==> config.mk <==
export PLATFORM = ihp-sg13g2
export DESIGN_NAME = chan_router
export DESIGN_NICKNAME = d
export VERILOG_FILES = /design/src/rtl/chan_pkg.sv /design/src/rtl/chan_skid2.sv /design/src/rtl/chan_router.sv
export SDC_FILE = /design/constraint.sdc
export NUM_CORES = 1
export LEC_CHECK = 0
export BUFFER_PORTS_ARGS = -buffer_cell sg13g2_buf_2
export CAP_MARGIN = 10
export CORE_MARGIN = 20
export CORE_UTILIZATION = 52
export DETAILED_ROUTE_END_ITERATION = 8
export PLACE_DENSITY = 0.89
export RECOVER_POWER = 50
export REMOVE_ABC_BUFFERS = 1
export SKIP_LAST_GASP = 1
export SYNTH_ARGS = -nofsm -noshare
export SYNTH_HDL_FRONTEND = slang
export SYNTH_SLANG_ARGS = --single-unit
==> constraint.sdc <==
create_clock -name clk_in -period 1.6 [get_ports clk_in]
set_input_delay 0.08 -clock clk_in [delete_from_list [all_inputs] [get_ports clk_in]]
set_output_delay 0.08 -clock clk_in [all_outputs]
set_load 0.1 [all_outputs]
==> src/rtl/chan_pkg.sv <==
// Shared widths, buffer state encoding and helpers for the channel router.
package chan_pkg;

    localparam int unsigned CHAN_ADDR_W = 7;
    localparam int unsigned CHAN_DATA_W = 8;

    typedef enum logic [1:0] {
        EMPTY = 2'd0,
        ONE   = 2'd1,
        TWO   = 2'd2
    } buf_state_e;

    function automatic int unsigned clog2(input int unsigned n);
        int unsigned w;
        w = 0;
        for (int unsigned i = 0; i < 32; i++) begin
            if ((32'd1 << i) < n) begin
                w = i + 1;
            end
        end
        return w;
    endfunction

    // A single slot still needs a 1-bit tag so the bus is never zero width.
    function automatic int unsigned tag_width(input int unsigned n);
        return (clog2(n) == 0) ? 1 : clog2(n);
    endfunction

endpackage

==> src/rtl/chan_skid2.sv <==
// Two-entry tagged write buffer with a per-head stall watchdog.
module chan_skid2
    import chan_pkg::*;
#(
    parameter int unsigned TAG_W   = 2,
    parameter int unsigned TIMEOUT = 255
) (
    input  logic                   clk_i,
    input  logic                   rst_ni,
    input  logic                   wr_valid_i,
    input  logic [CHAN_DATA_W-1:0] wr_data_i,
    input  logic [TAG_W-1:0]       wr_tag_i,
    input  logic                   wr_discard_i,
    input  logic                   head_ready_i,
    output logic                   ready_o,
    output logic                   busy_o,
    output logic                   head_valid_o,
    output logic [CHAN_DATA_W-1:0] head_data_o,
    output logic [TAG_W-1:0]       head_tag_o,
    output logic                   drop_o
);

    localparam logic [15:0] WD_LIMIT = 16'(TIMEOUT - 1);

    buf_state_e             state_q;
    logic [CHAN_DATA_W-1:0] hd_data_q, tl_data_q;
    logic [TAG_W-1:0]       hd_tag_q, tl_tag_q;
    logic                   hd_disc_q, tl_disc_q;
    logic [15:0]            wd_q;

    logic push, pop, accept, timeout;

    assign ready_o      = (state_q != TWO);
    assign busy_o       = (state_q != EMPTY);
    assign head_valid_o = busy_o & ~hd_disc_q;
    assign head_data_o  = hd_data_q;
    assign head_tag_o   = hd_tag_q;

    assign push    = wr_valid_i & ready_o;
    assign accept  = head_valid_o & head_ready_i;
    assign timeout = head_valid_o & ~head_ready_i & (wd_q == WD_LIMIT);
    // Discarded entries leave as soon as they reach the head.
    assign pop     = busy_o & (hd_disc_q | accept | timeout);
    assign drop_o  = timeout;

    always_ff @(posedge clk_i or negedge rst_ni) begin
        if (!rst_ni) begin
            state_q   <= EMPTY;
            hd_data_q <= '0;
            hd_tag_q  <= '0;
            hd_disc_q <= 1'b0;
            tl_data_q <= '0;
            tl_tag_q  <= '0;
            tl_disc_q <= 1'b0;
            wd_q      <= '0;
        end else begin
            case (state_q)
                EMPTY: begin
                    if (push) begin
                        hd_data_q <= wr_data_i;
                        hd_tag_q  <= wr_tag_i;
                        hd_disc_q <= wr_discard_i;
                        state_q   <= ONE;
                    end
                end
                ONE: begin
                    if (push && pop) begin
                        hd_data_q <= wr_data_i;
                        hd_tag_q  <= wr_tag_i;
                        hd_disc_q <= wr_discard_i;
                    end else if (push) begin
                        tl_data_q <= wr_data_i;
                        tl_tag_q  <= wr_tag_i;
                        tl_disc_q <= wr_discard_i;
                        state_q   <= TWO;
                    end else if (pop) begin
                        state_q <= EMPTY;
                    end
                end
                TWO: begin
                    if (pop) begin
                        hd_data_q <= tl_data_q;
                        hd_tag_q  <= tl_tag_q;
                        hd_disc_q <= tl_disc_q;
                        state_q   <= ONE;
                    end
                end
                default: state_q <= EMPTY;
            endcase

            if (pop || (state_q == EMPTY)) begin
                wd_q <= '0;
            end else if (head_valid_o) begin
                wd_q <= wd_q + 16'd1;
            end
        end
    end

endmodule

==> src/rtl/chan_router.sv <==
// Routes comm_fpga channel traffic to NUM_SLOTS endpoints: buffered writes, combinational reads.
module chan_router
    import chan_pkg::*;
#(
    parameter int unsigned            NUM_SLOTS = 4,
    parameter logic [CHAN_ADDR_W-1:0] BASE_ADDR = 7'h00,
    parameter int unsigned            TIMEOUT   = 255
) (
    input  logic                             clk_in,
    input  logic                             reset_n_in,
    input  logic [CHAN_ADDR_W-1:0]           chanAddr_in,
    input  logic [CHAN_DATA_W-1:0]           h2fData_in,
    input  logic                             h2fValid_in,
    output logic                             h2fReady_out,
    output logic [CHAN_DATA_W-1:0]           f2hData_out,
    output logic                             f2hValid_out,
    input  logic                             f2hReady_in,
    output logic [CHAN_DATA_W-1:0]           slotH2fData_out,
    output logic [NUM_SLOTS-1:0]             slotH2fValid_out,
    input  logic [NUM_SLOTS-1:0]             slotH2fReady_in,
    input  logic [CHAN_DATA_W*NUM_SLOTS-1:0] slotF2hData_in,
    input  logic [NUM_SLOTS-1:0]             slotF2hValid_in,
    output logic [NUM_SLOTS-1:0]             slotF2hReady_out,
    output logic [7:0]                       dropCount_out,
    output logic                             busy_out
);

    localparam int unsigned TAG_W = tag_width(NUM_SLOTS);

    logic [NUM_SLOTS-1:0] hit_vec;
    logic                 hit;
    logic [TAG_W-1:0]     slot;
    logic                 head_valid, head_ready, drop;
    logic [TAG_W-1:0]     head_tag;
    logic [7:0]           drop_q;

    // Compare in 32 bits so BASE_ADDR+k never wraps into a false hit.
    always_comb begin
        hit_vec = '0;
        slot    = '0;
        for (int unsigned k = 0; k < NUM_SLOTS; k++) begin
            if ({25'd0, chanAddr_in} == ({25'd0, BASE_ADDR} + k)) begin
                hit_vec[k] = 1'b1;
                slot       = TAG_W'(k);
            end
        end
    end

    assign hit = |hit_vec;

    chan_skid2 #(
        .TAG_W   (TAG_W),
        .TIMEOUT (TIMEOUT)
    ) u_skid (
        .clk_i        (clk_in),
        .rst_ni       (reset_n_in),
        .wr_valid_i   (h2fValid_in),
        .wr_data_i    (h2fData_in),
        .wr_tag_i     (slot),
        .wr_discard_i (~hit),
        .head_ready_i (head_ready),
        .ready_o      (h2fReady_out),
        .busy_o       (busy_out),
        .head_valid_o (head_valid),
        .head_data_o  (slotH2fData_out),
        .head_tag_o   (head_tag),
        .drop_o       (drop)
    );

    always_comb begin
        slotH2fValid_out = '0;
        head_ready       = 1'b0;
        for (int unsigned k = 0; k < NUM_SLOTS; k++) begin
            if (head_tag == TAG_W'(k)) begin
                slotH2fValid_out[k] = head_valid;
                head_ready          = slotH2fReady_in[k];
            end
        end
    end

    // Reads wait for the write buffer to drain so read-after-write is coherent.
    always_comb begin
        f2hData_out      = '0;
        f2hValid_out     = ~hit & ~busy_out;
        slotF2hReady_out = '0;
        for (int unsigned k = 0; k < NUM_SLOTS; k++) begin
            if (hit_vec[k]) begin
                f2hData_out         = slotF2hData_in[CHAN_DATA_W*k +: CHAN_DATA_W];
                f2hValid_out        = slotF2hValid_in[k] & ~busy_out;
                slotF2hReady_out[k] = f2hReady_in & ~busy_out;
            end
        end
    end

    always_ff @(posedge clk_in or negedge reset_n_in) begin
        if (!reset_n_in) begin
            drop_q <= '0;
        end else if (drop && (drop_q != 8'hFF)) begin
            drop_q <= drop_q + 8'd1;
        end
    end

    assign dropCount_out = drop_q;

endmodule

==> results.sh <==
export IMPL_total_power_mw=2.47
export IMPL_required_ps=1710
export IMPL_synth_top_area_frac=0.501
export IMPL_clk_path_buf_depth=2
export IMPL_initial_utilization=0.547
export IMPL_io_buffer_count=93
export IMPL_die_area_um2=18200
export IMPL_worst_r2r_startpoint="u_skid.wd_q[4]$_DFF_PN0_"
export IMPL_clk_latency_ps=230
export IMPL_antenna_cells=0
export IMPL_dp_cells=372
export IMPL_hp_class="in2reg"
export IMPL_synth_seq_area_share=0.501
export IMPL_fillCellCount=422
export IMPL_grt_pass1_wl_um=14700
export IMPL_clock_skew_ps=4.20
export IMPL_synthCells=269
export IMPL_mostFrequentLayoutCells="80 x buf_2, 47 x dfrbpq_1, 40 x buf_1"
export IMPL_taps=0
export IMPL_ctsHoldBuffers=0
export IMPL_irDropWorstVdd_uv=4060
export IMPL_drive_above_1_share=0.242
export IMPL_slowest_stage="or4_1"
export IMPL_fin_nets=446
export IMPL_avgRoutedWirePerCell_um=25.9
export IMPL_place_hpwl_um=8190
export IMPL_max_stage_delay_ps=240
export IMPL_drt_initial_drc_count=120
export IMPL_wl_um=9980
export IMPL_cp_endpoint="u_skid.wd_q[13]$_DFF_PN0_"
export IMPL_worstPathCellList="nand4_1, buf_1, buf_1, or4_1, nor3_1, buf_1, nand2_1, xor2_1, nor2_1"
export IMPL_cp_max_fo=3
export IMPL_grt_pass1_vias=2251
export IMPL_end_kind="flop"
export IMPL_place_gp_congestion=0.514
export IMPL_synthDistinctLibCells=30
export IMPL_crit_cells=9
export IMPL_cp_startpoint="u_skid.wd_q[4]$_DFF_PN0_"
export IMPL_start_kind="flop"
export IMPL_die_height_um=135
export IMPL_ant_nets=0
export IMPL_r2r_end="u_skid.wd_q[13]$_DFF_PN0_"
export IMPL_ios=94
export IMPL_route_detailed_drc=0
export IMPL_cts_clk_slew_worst_paths_ps=40
export IMPL_std_cell_rows=24
export IMPL_regToRegSetupSlack_ps=70
export IMPL_dieWidth_um=135
export IMPL_grt_max_degree=9
export IMPL_worst_pin_slew_ps=431
export IMPL_htreeDepth=3
export IMPL_ys_seq_elements=48
export IMPL_fin_crit_ps=1530
export IMPL_cts_buffers=9
export IMPL_antenna_found_initial=0
export IMPL_critPathBufInv=3
export IMPL_maxSlewHeadroom=0.828
export IMPL_status="complete, no violations"
export IMPL_maxCapViolCount=0
export IMPL_setup_viol=0
export IMPL_finalCritPeriodShare=0.959
export IMPL_finalNonFillerCells=385
export IMPL_worstPathArrival_ps=1640
export IMPL_viasPerCell=5.92
export IMPL_clock_sinks=48
export IMPL_grt_overflow=0
export IMPL_mostFrequentLayoutCell="buf_2"
export IMPL_power_density_nw_per_um2=430
export IMPL_r2r_cells=9
export IMPL_root_buffer="buf_4"
export IMPL_crit_type="reg2reg"
export IMPL_syn_area_um2=4690
export IMPL_hold_path_startpoint="h2fData_in[1]"
export IMPL_vias=2280
export IMPL_drv_fanout=0
export IMPL_synth_avg_cell_area_um2=17.4
export IMPL_syn_to_final_growth_pct=22.2
export IMPL_leakagePower_nw=209
export IMPL_rsz0062_at_grt="yes"
export IMPL_max_freq_mhz=652
export IMPL_yosysTopAreaCell="dfrbpq_1"
export IMPL_hold_depth=3
export IMPL_drv_slew=0
export IMPL_crit_top_cell="buf_1"
export IMPL_crit_family="simple AND/OR/NAND/NOR gates"
export IMPL_firstDrtPassIters=4
export IMPL_ys_top_cells_by_area="dfrbpq_1 50%, mux4_1 7.3%, nor2_1 5.3%, nand2_1 3.6%, inv_1 3.0%"
export IMPL_fp_coreArea_um2=8580
export IMPL_cts_tree="built"
export IMPL_grtUsageTotal=0.0739
export IMPL_final_hold_viol_count=0
export IMPL_yosys_warnings=1
[worst min-delay path by stage]
stage | to | slack [ps]
2_1_floorplan | dropCount_out[0]$_DFFE_PN0P_ | 180
3_3_place_gp | u_skid.tl_data_q[2]$_DFFE_PN0P_ | 270
3_5_place_dp | u_skid.tl_data_q[1]$_DFFE_PN0P_ | 270
4_1_cts | u_skid.tl_data_q[1]$_DFFE_PN0P_ | 30
5_1_grt | u_skid.tl_data_q[1]$_DFFE_PN0P_ | 30
6_report | u_skid.tl_data_q[1]$_DFFE_PN0P_ | 40
[layer usage]
metal | wire length (um) | GRT usage | share of wire | vias up
Metal4 | 185 | 0 | 0.019 | 0
Metal2 | 6210 | 0.205 | 0.62 | 1041
Metal1 | - | - | - | 1198
Metal5 | 0 | 0 | 0 | -
Metal3 | 3590 | 0.103 | 0.36 | 41
[registers in the layout, indices dropped and copies added (netlist names)]
| name | flops |
|---|---|
| u_skid.wd_q | 16 |
| dropCount_out | 8 |
| u_skid.head_data_o | 8 |
| u_skid.tl_data_q | 8 |
| u_skid.head_tag_o | 2 |
| u_skid.state_q | 2 |
| u_skid.tl_tag_q | 2 |
| u_skid.hd_disc_q | 1 |
| u_skid.tl_disc_q | 1 |
[per-stage QoR]
stage / TNS [ps] / area, um^2 / utilization / setup slack, ps / hold slack [ps]
detailed placement: 0 / 5580 / 0.651 / 86.5 / 272
finish: 0 / 5730 / 0.668 / 66.4 / 42.2
global placement: 0 / 5580 / 0.651 / 112 / 272
global route: -181 / 5730 / 0.668 / -47.1 / 30.7
CTS: 0 / 5720 / 0.666 / 64.2 / 29.6
floorplan: -999 / 4570 / - / -202 / 177
[synth_stat cells]
library cell  instances
and3_2                1
nor2b_1               5
a221oi_1              8
a21o_1                2
nand2b_1              7
or3_1                 1
buf_8                 1
nand3_1              10
dfrbpq_1             48
a21oi_1               8
nor4_2                1
and3_1                1
mux2_1                6
nor2_1               34
and2_1               10
a22oi_1               1
xnor2_1               9
buf_4                 1
inv_1                26
buf_1                11
and4_1                2
or4_1                 2
nand4_1               6
nor3_1                9
nor4_1                5
nand2_1              23
or2_1                 2
mux4_1                9
o21ai_1              11
xor2_1                9
[cell families after synthesis]
family | share of synthesized area
flops | 0.501
xor+xnor | 0.0557
simple gates | 0.222
compound gates | 0.0692
mux | 0.0963
buf+inv | 0.0553
[cell type report]
class                      count  area [um^2]  share of cell area
sequential                    48         2350               0.411
timing repair buffer         120         1020               0.177
multi-input combinational    182         2090               0.365
clock buffer                   9          131              0.0228
inverter                      26          142              0.0247
[worst min-delay path, cell delays in order]
cell	delay, ps
buf_2	60
inv_1	40
o21ai_1	60
[power by group]
part           switching, mW  internal [mW]
registers             0.0255           1.69
logic                  0.195          0.109
clock network          0.236          0.206
total                  0.457           2.01
[repair_timing]
action                                  in CTS  in global routing
resized for setup                            0                  3
setup buffers                                0                  4
endpoints found under the setup margin       0                 10
(Power assumes the default switching activity.)
